### config.mk
export PLATFORM = asap7
export DESIGN_NAME = mem_wb_stage
export DESIGN_NICKNAME = d
export VERILOG_FILES = /design/src/rtl/arm_mem_pkg.sv /design/src/rtl/sram_ctrl.sv /design/src/rtl/mem_wb_stage.sv
export SDC_FILE = /design/constraint.sdc
export NUM_CORES = 1
export LEC_CHECK = 0
export ABC_AREA = 1
export BUFFER_PORTS_ARGS = -buffer_cell BUFx4_ASAP7_75t_R
export CAP_MARGIN = 30
export CELL_PAD_IN_SITES_DETAIL_PLACEMENT = 1
export CELL_PAD_IN_SITES_GLOBAL_PLACEMENT = 1
export CORE_AREA = 1 1 12.1 20.4
export CORNER = TC
export CTS_CLUSTER_DIAMETER = 8
export DETAILED_ROUTE_END_ITERATION = 7
export DIE_AREA = 0 0 13.1 21.4
export GPL_TIMING_DRIVEN = 0
export PLACE_DENSITY = 0.73
export SLEW_MARGIN = 5
export SYNTH_ARGS = -nofsm -noshare
export SYNTH_HDL_FRONTEND = slang
export SYNTH_SLANG_ARGS = --single-unit
### constraint.sdc
# times in ps, capacitances in fF
create_clock -name clk -period 675 [get_ports clk]
set_clock_uncertainty 15 [all_clocks]
set_input_delay 135 -clock clk [delete_from_list [all_inputs] [get_ports clk]]
set_output_delay 135 -clock clk [all_outputs]
set_load 2 [all_outputs]
### src/rtl/arm_mem_pkg.sv
// Shared types and defaults for the memory / write-back stage.
// Holds the SRAM access FSM states and SRAM geometry.
package arm_mem_pkg;

    typedef enum logic [1:0] {
        IDLE,
        ACC_LO,
        ACC_HI,
        DONE
    } mem_state_e;

    localparam int MEM_BASE_DEF = 1024;
    localparam int SRAM_AW_DEF  = 18;
    localparam int SRAM_DW      = 16;
    localparam int WAIT_DEF     = 2;

endpackage

### src/rtl/sram_ctrl.sv
// SRAM access sequencer: splits a 32-bit load/store into two
// 16-bit halfword accesses, each held for WAIT_CYCLES cycles.
module sram_ctrl
    import arm_mem_pkg::*;
#(
    parameter int WAIT_CYCLES = WAIT_DEF,
    parameter int MEM_BASE    = MEM_BASE_DEF,
    parameter int SRAM_AW     = SRAM_AW_DEF
) (
    input  logic               clk,
    input  logic               rst,
    input  logic               req,
    input  logic               is_load,
    input  logic [31:0]        addr_in,
    input  logic [31:0]        wdata,
    input  logic [15:0]        sram_dq_in,
    output logic [SRAM_AW-1:0] sram_addr,
    output logic [15:0]        sram_dq_out,
    output logic               sram_dq_oe,
    output logic               sram_we_n,
    output logic [31:0]        rdata,
    output logic               done
);

    localparam int CW = (WAIT_CYCLES > 1) ? $clog2(WAIT_CYCLES) : 1;
    localparam logic [CW-1:0] LAST = CW'(WAIT_CYCLES - 1);

    mem_state_e         state;
    mem_state_e         state_n;
    logic [CW-1:0]      cnt;
    logic               last;
    logic               in_acc;
    logic [SRAM_AW-2:0] w;
    logic [31:0]        rbuf;

    assign w      = (SRAM_AW-1)'((addr_in - 32'(MEM_BASE)) >> 2);
    assign last   = (cnt == LAST);
    assign in_acc = (state == ACC_LO) || (state == ACC_HI);
    assign rdata  = rbuf;
    assign done   = (state == DONE);

    // State, hold counter and read buffer; loads sample on the last hold cycle.
    always_ff @(posedge clk or posedge rst) begin
        if (rst) begin
            state <= IDLE;
            cnt   <= '0;
            rbuf  <= '0;
        end else begin
            state <= state_n;
            if (in_acc && !last)
                cnt <= cnt + CW'(1);
            else
                cnt <= '0;
            if (is_load && last && state == ACC_LO)
                rbuf[15:0] <= sram_dq_in;
            if (is_load && last && state == ACC_HI)
                rbuf[31:16] <= sram_dq_in;
        end
    end

    // Next state and SRAM pin drive; stores strobe for every hold cycle.
    always_comb begin
        state_n     = state;
        sram_addr   = '0;
        sram_dq_out = '0;
        sram_dq_oe  = 1'b0;
        sram_we_n   = 1'b1;
        unique case (state)
            IDLE: begin
                if (req)
                    state_n = ACC_LO;
            end
            ACC_LO: begin
                sram_addr = {w, 1'b0};
                if (!is_load) begin
                    sram_dq_out = wdata[15:0];
                    sram_dq_oe  = 1'b1;
                    sram_we_n   = 1'b0;
                end
                if (last)
                    state_n = ACC_HI;
            end
            ACC_HI: begin
                sram_addr = {w, 1'b1};
                if (!is_load) begin
                    sram_dq_out = wdata[31:16];
                    sram_dq_oe  = 1'b1;
                    sram_we_n   = 1'b0;
                end
                if (last)
                    state_n = DONE;
            end
            DONE: begin
                state_n = IDLE;
            end
            default: begin
                state_n = IDLE;
            end
        endcase
    end

endmodule

### src/rtl/mem_wb_stage.sv
// Memory + write-back stage: holds the pipeline during SRAM
// accesses and registers the triple for the register file.
module mem_wb_stage
    import arm_mem_pkg::*;
#(
    parameter int WAIT_CYCLES = WAIT_DEF,
    parameter int MEM_BASE    = MEM_BASE_DEF,
    parameter int SRAM_AW     = SRAM_AW_DEF
) (
    input  logic               clk,
    input  logic               rst,
    input  logic               wb_en_in,
    input  logic               mem_r_en,
    input  logic               mem_w_en,
    input  logic [31:0]        alu_result,
    input  logic [31:0]        val_rm,
    input  logic [3:0]         dest_in,
    output logic               freeze,
    output logic               writeBackEn,
    output logic [3:0]         Dest_wb,
    output logic [31:0]        Result_wb,
    output logic [SRAM_AW-1:0] sram_addr,
    output logic [15:0]        sram_dq_out,
    output logic               sram_dq_oe,
    input  logic [15:0]        sram_dq_in,
    output logic               sram_we_n
);

    logic        req;
    logic        done;
    logic [31:0] rdata;

    assign req    = mem_r_en | mem_w_en;
    assign freeze = req & ~done;

    sram_ctrl #(
        .WAIT_CYCLES (WAIT_CYCLES),
        .MEM_BASE    (MEM_BASE),
        .SRAM_AW     (SRAM_AW)
    ) u_ctrl (
        .clk         (clk),
        .rst         (rst),
        .req         (req),
        .is_load     (mem_r_en),
        .addr_in     (alu_result),
        .wdata       (val_rm),
        .sram_dq_in  (sram_dq_in),
        .sram_addr   (sram_addr),
        .sram_dq_out (sram_dq_out),
        .sram_dq_oe  (sram_dq_oe),
        .sram_we_n   (sram_we_n),
        .rdata       (rdata),
        .done        (done)
    );

    // Write-back registers; a frozen cycle retires a bubble.
    always_ff @(posedge clk or posedge rst) begin
        if (rst) begin
            writeBackEn <= 1'b0;
            Dest_wb     <= '0;
            Result_wb   <= '0;
        end else if (freeze) begin
            writeBackEn <= 1'b0;
        end else begin
            writeBackEn <= wb_en_in;
            Dest_wb     <= dest_in;
            Result_wb   <= mem_r_en ? rdata : alu_result;
        end
    end

endmodule

Word-level counts from Yosys, hierarchy flattened --
Cells that the tools add are included.
Word-level totals: bits in registers 72, input port bits 89, output and inout bits 74, word-level logic and storage cells 42
Cells by class: add/sub/neg operators 2, equal/unequal tests 6, muxes and demuxes 15, bitwise gates (word level) 3, reduce and logical (&&, ||, !) cells 9
Operator list (count):
- $pmux W18 S2 | 1
- $mux W16 | 2
- $mux W32 | 1
- $pmux W16 S2 | 1
- $sub A19 B11 Y19 const B | 1
- $pmux W2 S4 | 1
- $mux W1 | 6
- $mux W2 | 3
- $eq A2 B2 Y1 const B | 2
- $logic_and A1 B1 Y1 | 4
- $ne A2 B1 Y1 const B | 2
- $reduce_and A3 Y1 | 1
- $eq A2 B1 Y1 const B | 1
- $logic_not A2 Y1 | 1
- $ne A2 B2 Y1 const B | 1
- $reduce_or A2 Y1 | 1
- $add A1 B1 Y1 const B | 1
- $and A1 B1 Y1 | 1
- $logic_not A1 Y1 | 1
- $logic_or A1 B1 Y1 | 1
- $not A1 Y1 | 1
- $or A1 B1 Y1 | 1

Depth between registers and ports, before layout --
Gate-level depths: netlist (run 1).
word-level depth 4, mapped depth 7

Cells and area by module --
From an unflattened synthesis (run 1), not the netlist that was laid out.
Second synthesis, totals: cells, all modules 552, area total of the unflattened synthesis 67.301 um^2
By module, submodules not included:
- mem_wb_stage | times used 1, cells each 297, area an instance 35.327 um^2, seq. area each 14.026 um^2
- sram_ctrl | times used 1, cells each 255, area an instance 31.974 um^2, seq. area each 13.268 um^2

Worst setup path before layout (run 1) --
Ideal clock, no wire load.
kind input-to-output, from input port mem_r_en, to output port freeze, arrival time 256.8 ps, data required time 525.0 ps, setup slack 268.2 ps, stages 6, path buffers 3, cells stage by stage BUFx6f NOR2x2 AO21x2 BUFx6f BUFx6f INVx1
On the way: cells in the longest elaborated chain, start to end 2
Ends and longest elaborated chain:
- start, declared | line mem_wb_stage.sv:13 | input logic mem_r_en,
- $or A1 B1 Y1 | line mem_wb_stage.sv:33 | assign req = mem_r_en | mem_w_en;
- $and A1 B1 Y1 | line mem_wb_stage.sv:34 | assign freeze = req & ~done;
- end, declared | line mem_wb_stage.sv:18 | output logic freeze,
Every way passes these cells.

Worst setup path in the final report (run 1) --
from register u_ctrl.state[1], to output port sram_addr[4]
On the way: cells in the longest elaborated chain, start to end 2
Ends and longest elaborated chain:
- start, declared | line sram_ctrl.sv:28 | mem_state_e state;
- start signal, assigned | line sram_ctrl.sv:49 | state <= state_n;
- $eq A2 B2 Y1 / $eq A2 B1 Y1 (equally long branches) | line sram_ctrl.sv:68 | unique case (state)
- $pmux W18 S2 (*) | line sram_ctrl.sv:68
- end, declared | line mem_wb_stage.sv:22 | output logic [SRAM_AW-1:0] sram_addr,
Mark *: on every way between the ends. The rest lies on a longest branch, timed or not.

==> results.md, run 1 <==
STA:
- The max-slew violation count is 0.
- The worst-case headroom to the max-slew limit is 73.1%.
- The hold violation total from the final report is 0.
- Setup repair after global routing left no endpoint under its margin.
- The slew of the pin with the lowest slew margin is 86.0 ps.
- The maximum frequency from static timing analysis is 2060 MHz.
- The post-route minimum period is 485 ps.
- After layout, the worst path uses 71.8% of the clock period.
- Setup violations remaining at the end of the flow were counted as 0.
- The setup TNS is 0 ps.

Logic synthesis:
- The most common flop cell mapped by yosys is DFFASRHQNx1_ASAP7_75t_R.
- After technology mapping, the gate count stands at 437.
- The cell area that synthesis handed to floorplanning was 62.5 sq um.
- The share of flip-flops with an asynchronous set or reset after synthesis is 100%.
- The sequential fraction of the synthesis area is 43.7%.
- The synthesized area per cell is 0.143 sq um.
- The netlist uses 24 different library cells.
- For this run, the number of Yosys warnings is 1.
- The post-synthesis register bit count is 72.

Run status:
- The flow ran to the end, and the final reports show no timing, DRC or antenna violations.

Min path:
- The min-delay analysis places its worst path in the category reg -> reg.
- The launch point of the worst hold path is u_ctrl.rdata[22].

Pwr:
- The cell area power density is 8020 nW/um^2.
- IR analysis of the VDD net gives a maximum drop of 2880 uV.
- In this run the static leakage power is 0.0686 uW.

CTS:
- Buffers added to address setup during post-CTS repair amount to 0.
- CTS placed an instance of BUFx4_ASAP7_75t_R at the clock tree root.
- The post-cts resize count is 0.
- Clock-pin slew was measured on the worst setup and hold paths at 24 ps.
- The H-tree depth is 3.
- The number of buffers created by CTS is 9.
- The longest clock path from root to sink contains 2 buffers.
- At the later pin of the worst-skew pair, clock insertion delay measures 65 ps.
- TritonCTS built the clock tree.
- The number of hold buffers added after CTS is 0.
- The number of clock sinks seen by CTS is 72.

Layout:
- The share of post-route cells with drive strength above 1 is 37.2%.
- The footprint of the flip-flops and latches is 27.3 sq um.
- The count of antenna diodes in the layout is 0.
- The relative area change from synthesis to final layout is 41.5%.
- The final instance area is 88.4 sq um.
- The number of inserted filler cells in the final layout is 1318.
- The multi-input combinational cells in the finished layout cover a total of 28.9 sq um.
- The net count of the finished layout is 771.

Die:
- The count of pins on the block boundary is 163.
- The initial utilization of the core area, before any placement, comes to 29.4%.
- The die is 13.1 microns wide.
- The row count is 71.
- The die is 21.4 microns tall.
- After floorplanning, the core was sized to cover 212 sq um.
- The die covers 280 sq um.

Routing:
- The M2 wire length is 500 microns.
- The first-pass detailed-route iteration total is 4.
- The wire length on M3 is 927 microns.
- The count of antenna-violating nets left after detailed routing is 0.
- The final layout contains routed wiring with a total length of 1700 microns.
- The first routing iteration left 69 violations.
- The M4 wire length is 190 microns.
- For this run, design rule violations remaining after detail routing come to 0.
- Dividing the detail-routed wire length by the instance count gives 2.06 microns.
- The number of vias per cell after detailed routing is 5.63.
- The detailed-route via count is 4660.

Critical path:
- Data arrives at the worst endpoint at 335 ps.
- STA classifies the critical path startpoint as a flip-flop.
- The endpoint type of the worst setup path is an output pin.
- At the worst endpoint, the required time is 525 ps.
- The category of the critical setup timing path is reg -> out.
- Along the worst path, the maximum fanout reaches 10.
- The startpoint of the worst setup timing path is u_ctrl.state[1].
- The start of the worst register-to-register path is u_ctrl.state[0].

GRT:
- The global route total overflow is 0.
- The largest net degree at the start of global routing is 31.
- The total track usage is 7.68%.
- The wire length of the first global-routing pass is 2640 microns.
- The via count of the first global-routing pass was 4954.

Place:
- The total of buffers placed on input and output ports is 161.
- After detailed placement, the total cell area comes to 86.8 sq um.
- Summed over all nets, the half-perimeter wirelength after detailed placement is 1450 microns.
- The final weighted congestion of routability-driven global placement is 0.552.

Job:
- Max-cap violations in this run came to 0.
## cells by family (layout without fill, tap and decap cells)
logic type | count (synthesis) | count (layout) | share of synthesized area (%)
and+or+nand+nor | 154 | 154 | 23.1
AOI/OAI and AO/OA | 131 | 131 | 23.1
buffers and inverters | 79 | 257 | 9.99
DFF | 72 | 72 | 43.7
other | 1 | 72 | 0.0700
## cells in the final DEF, fill, tap and decap left out, drive strengths merged
cell type  count
NOR3           2
OA21           3
OAI21         38
AND3           3
NAND2         44
TIEHI         72
BUF          204
AO22          15
NOR2          75
AND2          29
OAI22          1
INV           53
AOI21         38
NAND3          1
DFFASRHQN     72
AO21          36
## Yosys cell counts (5+ instances only)
cell                      n  area share, %
BUFx12f_ASAP7_75t_R       5            2.1
NAND2x1_ASAP7_75t_R      38            5.3
NOR2x1_ASAP7_75t_R       69            9.7
OAI21x1_ASAP7_75t_R      38            7.1
NOR2x2_ASAP7_75t_R        6            1.4
AOI21x1_ASAP7_75t_R      38            7.1
DFFASRHQNx1_ASAP7_75t_R  72             44
BUFx2_ASAP7_75t_R         9            1.1
AO21x1_ASAP7_75t_R       35            4.9
INVx1_ASAP7_75t_R        48            3.4
AND2x2_ASAP7_75t_R       28            3.9
NAND2x2_ASAP7_75t_R       6            1.4
BUFx6f_ASAP7_75t_R       11            2.6
AO22x1_ASAP7_75t_R       15            3.2
## path summary, 6_finish.rpt
path | end | slack [ps] | cells past startpoint
setup / recovery | sram_addr[4] | 190 | 7
max in group asynchronous | u_ctrl.rdata[28] | 492 | 3
hold / removal | u_ctrl.rdata[22] | 40 | 1
setup reg to reg | u_ctrl.rdata[16] | 407 | 7
hold reg to reg | u_ctrl.rdata[22] | 40 | 1
min in group asynchronous | writeBackEn | 76 | 2
## metrics by stage
step	utilization (%)	setup slack [ps]	total power (uW)	std cells	hold WS (ps)
final	41.7	190	709	828	40.0
after global routing	41.7	175	737	828	41.5
after CTS	41.7	187	717	828	40.6
after detailed placement	40.9	220	635	813	41.3
after global placement	40.6	220	629	811	40.9
after floorplan	-	268	495	508	38.9
## routing by layer
metal	up-vias	global-route usage [%]	part of all wire, %
M1	1804	-	-
M2	2536	13.0	29
M3	243	17.1	54
M4	77	4.11	11
M5	0	3.03	4.8
M6	0	0	0
M7	-	0	0
## worst max-delay path: stages, from the launching register on
cell and delay, ps:
DFFASRHQNx1_ASAP7_75t_R 85, INVx3_ASAP7_75t_R 22, NOR2x2_ASAP7_75t_R 23, NOR2x2_ASAP7_75t_R 45, INVx3_ASAP7_75t_R 17, BUFx6f_ASAP7_75t_R 25, AND2x2_ASAP7_75t_R 22, BUFx4_ASAP7_75t_R 26
## final cells by class
class                   count  share of cell area, %
multi-input cells         285                   32.7
plain buffers              28                   4.44
well taps                 142                   4.68
repair buffers            163                   19.3
clock inverters             2                  0.181
tie cells                  72                   3.56
flip-flops and latches     72                   30.9
clock buffers              13                   1.63
inverters                  51                   2.64
## state kept, by name, summed over array words and instances, names as in the netlist
signal / cells
Result_wb: 32
u_ctrl.state: 2
Dest_wb: 4
writeBackEn: 1
u_ctrl.cnt: 1
u_ctrl.rdata: 32
## report_power, final
group | leakage (uW) | switching (uW) | total (uW) | internal, uW
Clock | 0.00194 | 44.6 | 83.8 | 39.2
Combinational | 0.0535 | 185 | 368 | 184
Sequential | 0.0131 | 36.6 | 257 | 221
Total | 0.0686 | 266 | 709 | 443
No activity file was read; power rests on OpenSTA's default activity.
==> inputs of run 2 (changes only) <==
ABC_AREA = 0   (was 1)
CORE_AREA = 1 1 12.5 21.1   (was 1 1 12.1 20.4)
DIE_AREA = 0 0 13.5 22.1   (was 0 0 13.1 21.4)
PLACE_DENSITY = 0.72   (was 0.73)
clock period = 470 ps   (was 675 ps; I/O delays follow)
==> run 2 against run 1 <==
  * Die area rose by 6.4%
  * Clock-buffer cell count grew 1
  * Combinational power grew 78%
  * Worst hold slack got worse by 0.12 ps
  * Global-route usage grew 0.094 points
  * Utilization is 0.90 points lower
  * Cell area up 5.5%
  * Power is 63% higher
  * Sequential share of layout area is 1.6 points lower
  * Final cell count is 6.3% higher
  * Critical endpoint is now freeze
  * Wire length rose by 9.2%
  * First-iteration DRC count grew 7.2%
==> results.md, run 2 <==
STA:
- The max-slew violation count is 0.
- The maximum frequency from static timing analysis is 2380 MHz.
- The hold violation total from the final report was 0.
- The slew of the pin with the lowest slew margin is 123 ps.
- In the final timing run, aggregate negative setup slack is 0 ps.
- In the post-route analysis, the smallest setup slack over all paths is 49.7 ps.
- The worst path uses 89.4% of the clock period.
- The post-route minimum period is 420 ps.
- Setup repair after global routing left no endpoint under its margin.
- Setup violations remaining at the end of the flow were counted as 0.
- The worst pin sits at a relative slew slack of 61.5%.

Logic synthesis:
- The netlist uses 30 different library cells.
- The post-synthesis register bit count is 72.
- The cell count after synthesis is 484.
- The synthesized area per cell is 0.139 sq um.
- The most frequently used cell type in the post-synthesis netlist is INVx1_ASAP7_75t_R.
- The number of synthesis warnings is 1.
- Counting instances in the post-synthesis netlist gives the leading cell types as INVx1_ASAP7_75t_R (74), DFFASRHQNx1_ASAP7_75t_R (72), AND2x2_ASAP7_75t_R (64).
- The biggest area contributor in the post-synthesis netlist is DFFASRHQNx1_ASAP7_75t_R.
- After synthesis, the share of flip-flops with an asynchronous set or reset is 100%.
- The post-synthesis instance area is 67.1 sq um.
- Sorting the synthesized cells by area gives the leading types as DFFASRHQNx1_ASAP7_75t_R (41%), OA31x2_ASAP7_75t_R (10%), AND2x2_ASAP7_75t_R (8.3%).
- The sequential fraction of the synthesis area is 40.7%.
- The most common flop cell mapped by yosys is DFFASRHQNx1_ASAP7_75t_R.
- The area share of the largest cell type after synthesis is 40.7%.

CTS:
- Buffers inserted to repair hold after CTS numbered 0.
- The clock root buffer master is BUFx4_ASAP7_75t_R.
- The buffer levels on the longest clock path is 2.
- The H-tree depth is 3.
- The number of clock sinks seen by CTS is 72.
- The post-cts resize count is 0.
- The clock slew at the register clock pins of the worst setup and hold paths is 24 ps.
- Counting the buffers created by CTS gives 9.
- The clock tree from TritonCTS is built.
- The clock insertion delay at the later pin of the skew report is 64 ps.
- The post-CTS setup buffer count is 0.

Routing:
- The detailed router placed 5206 vias in this run.
- The M4 wire length is 169 microns.
- The routed wire length is 1860 microns.
- The count of antenna-violating nets left after detailed routing is 0.
- In the detailed route, the total length drawn on M3 is 1030 microns.
- The detailed router's first-iteration violation count is 74.
- The first-pass detailed-route iteration total is 3.
- The number of vias per cell after detailed routing is 5.92.
- After detailed routing, the number of remaining DRC violations is 0.
- In the final routing, the length of wire on M2 measures 581 microns.
- Dividing the detail-routed wire length by the instance count gives 2.11 microns.

GRT:
- The first global-routing pass estimated 2860 microns of wire.
- For this run the aggregate overflow at the end of global routing stands at 0.
- The via count of the first global-routing pass is 5331.
- The total track usage is 7.78%.
- Entering global routing, the biggest net connects 30 pins.

Critical path:
- STA classifies the critical path endpoint as an output pin.
- The worst endpoint required time is 361 ps.
- For this run, the slowest stage of the critical path takes 62 ps.
- The data arrival time of the critical path is 311 ps.
- Along the worst path, the maximum fanout reaches 10.
- The cell with the largest stage delay on the worst path is DFFASRHQNx1_ASAP7_75t_R.
- The startpoint of the worst setup timing path is u_ctrl.state[1].
- The worst setup path is launched from a flip-flop.
- Measured in cells, the most critical reg-to-reg path has a length of 6.
- The worst reg2reg path endpoint is Result_wb[30].
- The category of the critical setup timing path is reg -> out.
- The worst register-to-register path has a setup slack of 195 ps.
- The cell family contributing the most delay on the critical path is buffers and inverters.
- The start of the worst register-to-register path is u_ctrl.state[1].
- Together, buffers and inverters on the worst path number 5.
- The cell occurring most often along the worst timing path is BUFx12f_ASAP7_75t_R.
- The signal on the critical path passes through BUFx4f, OAI22x1, INVx4, BUFx12f, BUFx12f, BUFx4.

Pwr:
- Across the VDD grid, the largest voltage drop is 2400 uV.
- The cell area power density is 12400 nW/um^2.
- The leakage power figure is 0.0698 uW.

Place:
- Port buffering added 160 buffers.
- Detailed placement finished with a half-perimeter wire length of 1580 microns.
- The placed cell count is 865.
- The congestion estimate from routability-driven global placement came to 0.552.
- The pre-CTS setup slack is 87.8 ps.

Layout:
- The commonest non-fill, non-tap cell in the layout is BUFx4_ASAP7_75t_R.
- The count of antenna diodes in the layout is 0.
- The area growth from synthesis to layout is 39.0%.
- The count of cells in the finished layout, fillers not included, comes to 880.
- The top cell types in the final layout, fill and taps aside, are BUFx4_ASAP7_75t_R (169), INVx1_ASAP7_75t_R (73), DFFASRHQNx1_ASAP7_75t_R (72), TIEHIx1_ASAP7_75t_R (72), AND2x2_ASAP7_75t_R (64).
- In the final layout, the share of cells above drive strength 1 is 49.6%.
- For this run, the share of the core covered by cells in the final layout is 40.8%.
- Counting the fill cells in the layout gives 1442.
- The final layout net count is 817.

Die:
- In this run the horizontal extent of the chip is 13.5 microns.
- The row count is 74.
- The core area is 229 sq um.
- The effective utilization at floorplan is 29.3%.
- The die covers 298 sq um.
- The die is 22.1 microns tall.
- For this design the top-level I/O count stands at 163.

Min path:
- The worst hold path terminates at writeBackEn.
- The class of the tightest hold or removal check is in -> reg.
- The launch point of the worst hold path is wb_en_in.
- The worst hold path was traced through 2 stages.

Job:
- The tool flagged a number of max-cap violations equal to 0.

Run status:
- The flow ran to the end, and the final reports show no timing, DRC or antenna violations.
## run 2: changes by cell type in the layout (fill, tap and decap cells not counted), sizes merged, moves of 24 or more
cell / before / now
AND2: 29 / 64
AND3: 3 / 32
AO21: 36 / 7
INV: 53 / 77
NOR2: 75 / 20
OA21: 3 / 34
OA31: 0 / 31
OAI21: 38 / 2
## run 2: how the worst max path moves through the flow
stage               endpoint  slack [ps]  cells past startpoint
3_3_place_gp          freeze          89                      6
3_5_place_dp   sram_addr[17]          88                      5
6_report              freeze          50                      6
4_1_cts               freeze          47                      6
2_1_floorplan  sram_addr[17]         127                      4
5_1_grt               freeze          36                      6
## run 2: area by class of cell
class                   instances  area [sq um]  share of cell area, %
multi-input cells             294          32.3                   34.6
flip-flops and latches         72          27.3                   29.3
repair buffers                162          16.9                   18.1
well taps                     148          4.32                   4.63
plain buffers                  41          4.10                   4.39
inverters                      76          3.40                   3.64
tie cells                      72          3.15                   3.38
clock buffers                  14          1.78                   1.91
clock inverters                 1        0.0729                 0.0782
## run 2: report_power, final
part	internal (uW)	switching, uW
combinational	353	302
sequential	314	56.1
clock	70.9	61.8
total	738	420
## run 2: routing by layer
metal	vias up	GRT usage (%)	part of all wire, %
M1	2012	-	-
M2	2795	13.6	31
M3	310	18.4	56
M4	89	2.94	9.1
M5	0	2.61	4.0
M6	0	0	0
M7	-	0	0
## run 2: per-stage QoR
step | instance area, sq um | total power [uW] | hold WS (ps)
floorplan | 70.2 | 813 | 43.3
global placement | 90.8 | 1030 | 45.2
CTS | 93.2 | 1170 | 38.4
detailed placement | 91.4 | 1040 | 45.6
finish | 93.2 | 1160 | 39.9
global route | 93.2 | 1200 | 36.0
## run 2: cells by family after synthesis
| group | count (synthesis) | share of synthesized area, % |
|---|---|---|
| buf+inv | 117 | 11.2 |
| xor+xnor | 4 | 0.957 |
| compound gates | 98 | 20.9 |
| simple gates | 192 | 26.3 |
| flops | 72 | 40.7 |
| other cells | 1 | 0.0652 |
==> inputs of run 3 (changes only) <==
CAP_MARGIN = 20   (was 30)
CTS_CLUSTER_DIAMETER = not set   (was 8)
RECOVER_POWER = 100   (was not set)
==> run 3 against run 2 <==
  * Critical path depth is 1 higher
  * Largest power group unchanged
  * Non-clock buffer count stayed put
  * Clock power hardly changed
  * Combinational power is 1% lower
  * First-iteration DRC count is 28% higher
  * Power is 0.84% lower
  * Clock-buffer cell count stayed put
  * Setup slack worse by 14 ps
  * Utilization is 0.38 points lower
  * Die area stayed put
  * Worst hold slack hardly changed
==> results.md, run 3 (synthesis gave the netlist of run 2 again) <==
Layout:
- The post-route netlist has 49.3% of its cells at a drive strength greater than 1.
- The post-layout utilization of the core is 40.4%.
- The count of antenna diodes in the layout is 0.
- The number of inserted filler cells in the final layout is 1458.
- The relative area change from synthesis to final layout is 37.7%.
- In the layout the commonest cells are BUFx4_ASAP7_75t_R (169), INVx1_ASAP7_75t_R (74), DFFASRHQNx1_ASAP7_75t_R (72), TIEHIx1_ASAP7_75t_R (72), AND2x2_ASAP7_75t_R (64).
- The final layout contains 817 nets.
- The final instance count without filler cells is 880.
- The commonest non-fill, non-tap cell in the layout is BUFx4_ASAP7_75t_R.

Routing:
- In the routed layout, each cell is associated on average with a via count of 5.94.
- The detailed-route via count is 5230.
- Before antenna repair, the detailed router went through 3 iterations.
- After detailed routing, the average wire length per cell comes to 2.11 microns.
- The count of antenna-violating nets left after detailed routing is 0.
- The detailed router's first-iteration violation count is 95.
- In the routed design, unresolved DRC markers number 0.
- After detailed routing, the total wire length is 1860 microns.

GRT:
- The via count of the first global-routing pass came to 5331.
- The total track usage is 7.78%.
- The first global-routing pass estimated 2860 microns of wire.
- The total overflow left after global routing is 0.
- The largest net degree at the start of global routing is 30.

CTS:
- TritonCTS built the clock tree.
- At the later pin of the worst-skew pair, clock insertion delay measures 64 ps.
- Clock-pin slew was measured on the worst setup and hold paths at 24 ps.
- The post-cts resize count is 0.
- The number of clock sinks seen by CTS is 72.
- Buffers inserted to repair hold after CTS numbered 0.
- The tree is rooted in a BUFx4_ASAP7_75t_R.
- In this run, CTS created clock tree buffers numbering 9.
- The buffer levels on the longest clock path is 2.
- CTS built an H-tree with a depth of 3.
- In this run the post-CTS setup repair buffer count came out at 0.

Critical path:
- The cell with the largest stage delay on the worst path is DFFASRHQNx1_ASAP7_75t_R.
- The worst setup path is captured at an output pin.
- The longest individual stage delay on the worst path is 58 ps.
- The signal on the critical path passes through BUFx2, INVx1, BUFx2, BUFx3, AND3x1, OA21x2, BUFx4.
- The data arrival time of the critical path is 325 ps.
- The launching element type of the critical path is a flip-flop.
- The worst endpoint required time is 361 ps.
- The category of cells accounting for the largest share of critical-path delay is buffers and inverters.
- Together, buffers and inverters on the worst path number 5.
- The top fanout value on the critical path is 10.
- The category of the critical setup timing path is reg -> out.
- In this design, the critical path's most frequently occurring cell is BUFx2_ASAP7_75t_R.

Place:
- In this run the tool buffered the top-level ports with 160 buffer cells.
- The post-DP HPWL is 1580 microns.
- Including well taps, the total number of placed cells is 865.
- The final weighted congestion of routability-driven global placement is 0.552.

Job:
- The count of maximum capacitance violations is 0.

Min path:
- The min-delay analysis places its worst path in the category in -> reg.

Die:
- 163 I/O pins were placed.
- The initial utilization of the core area, before any placement, comes to 29.3%.
- The row count is 74.
- The floorplan step defined a die boundary enclosing 298 sq um.
- From left edge to right edge, the die measures 13.5 microns.
- The die height is 22.1 microns.
- The core region is 229 sq um.

Pwr:
- Across the VDD grid, the largest voltage drop is 2360 uV.
- The net switching power of the design is 418 uW.
- The share of total power dissipated in combinational logic is 56.2%.
- Of the total power, the clock network draws 11.5%.
- For this design the ratio of total power to cell area is 12400 nW/um^2.
- The sequential power share is 32.3%.
- The switching part of the total power is 36.4%.
- The internal power is 730 uW.
- The leakage power figure is 0.0680 uW.

STA:
- The slew of the pin with the lowest slew margin is 220 ps.
- The max-slew violation count is 0.
- Setup repair after global routing left no endpoint under its margin.
- The setup TNS is 0 ps.
- The final worst hold slack is 39.9 ps.
- The maximum frequency from static timing analysis is 2300 MHz.
- The hold violation total from the final report came to 0.
- The number of setup violations in the final report is 0.
- The post-route minimum period is 434 ps.
- The worst-case headroom to the max-slew limit is 31.3%.
- After layout, the worst path uses 92.4% of the clock period.

Run status:
- The run finished with clean final reports.
==> run 3: cell count changes in the layout (fill, tap and decap cells not counted), moves of 2 or more <==
cell and delta:
BUFx2_ASAP7_75t_R +12, BUFx3_ASAP7_75t_R -4, BUFx6f_ASAP7_75t_R -4, BUFx4f_ASAP7_75t_R -2
==> run 3: final timing paths <==
check                                startpoint               end  slack [ps]  cells after the start
worst max-delay path            u_ctrl.state[1]    sram_dq_out[6]          36                      7
worst min-delay path                   wb_en_in       writeBackEn          40                      2
worst max register to register  u_ctrl.state[1]     Result_wb[30]         173                      6
worst min register to register  u_ctrl.rdata[5]   u_ctrl.rdata[5]          45                      1
max in group asynchronous                   rst  u_ctrl.rdata[20]         142                      4
min in group asynchronous                   rst        Dest_wb[2]          73                      2
==> run 3: cell type report <==
cell class,count,area [sq um],share of cell area (%)
Buffer,41,3.66,3.96
Clock buffer,14,1.78,1.93
Clock inverter,1,0.0729,0.0789
Inverter,76,3.38,3.66
Multi-Input combinational cell,294,32.2,34.9
Sequential cell,72,27.3,29.6
Tap cell,148,4.32,4.67
Tie cell,72,3.15,3.41
Timing Repair Buffer,162,16.5,17.8
==> run 3: power by group through the flow <==
| stage | registers [uW] | logic [uW] | clock network [uW] |
|---|---|---|---|
| after global routing | 376 | 680 | 139 |
| after global placement | 377 | 650 | 0 |
| after floorplan | 370 | 443 | 0 |
| after CTS | 372 | 663 | 134 |
| final | 371 | 646 | 132 |
| after detailed placement | 377 | 661 | 0 |
==> run 3: stage by stage <==
| stage | area, sq um | worst slack, ps | power, uW |
|---|---|---|---|
| final | 92.4 | 35.7 | 1150 |
| after global routing | 92.4 | 23.2 | 1190 |
| after CTS | 93.2 | 47.4 | 1170 |
| after detailed placement | 91.4 | 87.8 | 1040 |
| after global placement | 90.8 | 88.8 | 1030 |
| after floorplan | 70.2 | 127 | 813 |
==> run 3: worst register-to-register path: stages (launching register included) <==
cell and delay [ps]:
DFFASRHQNx1_ASAP7_75t_R 58, BUFx2_ASAP7_75t_R 35, OAI22x1_ASAP7_75t_R 50, INVx4_ASAP7_75t_R 25
BUFx2_ASAP7_75t_R 45, NAND2x1_ASAP7_75t_R 22, OA31x2_ASAP7_75t_R 30
==> run 3: metal layers <==
layer | global-route usage [%] | up-vias | wire length (microns)
M7 | 0 | - | 0
M6 | 0 | 0 | 0
M5 | 2.61 | 0 | 74
M4 | 2.94 | 87 | 166
M3 | 18.4 | 322 | 1030
M2 | 13.6 | 2809 | 582
M1 | - | 2012 | -
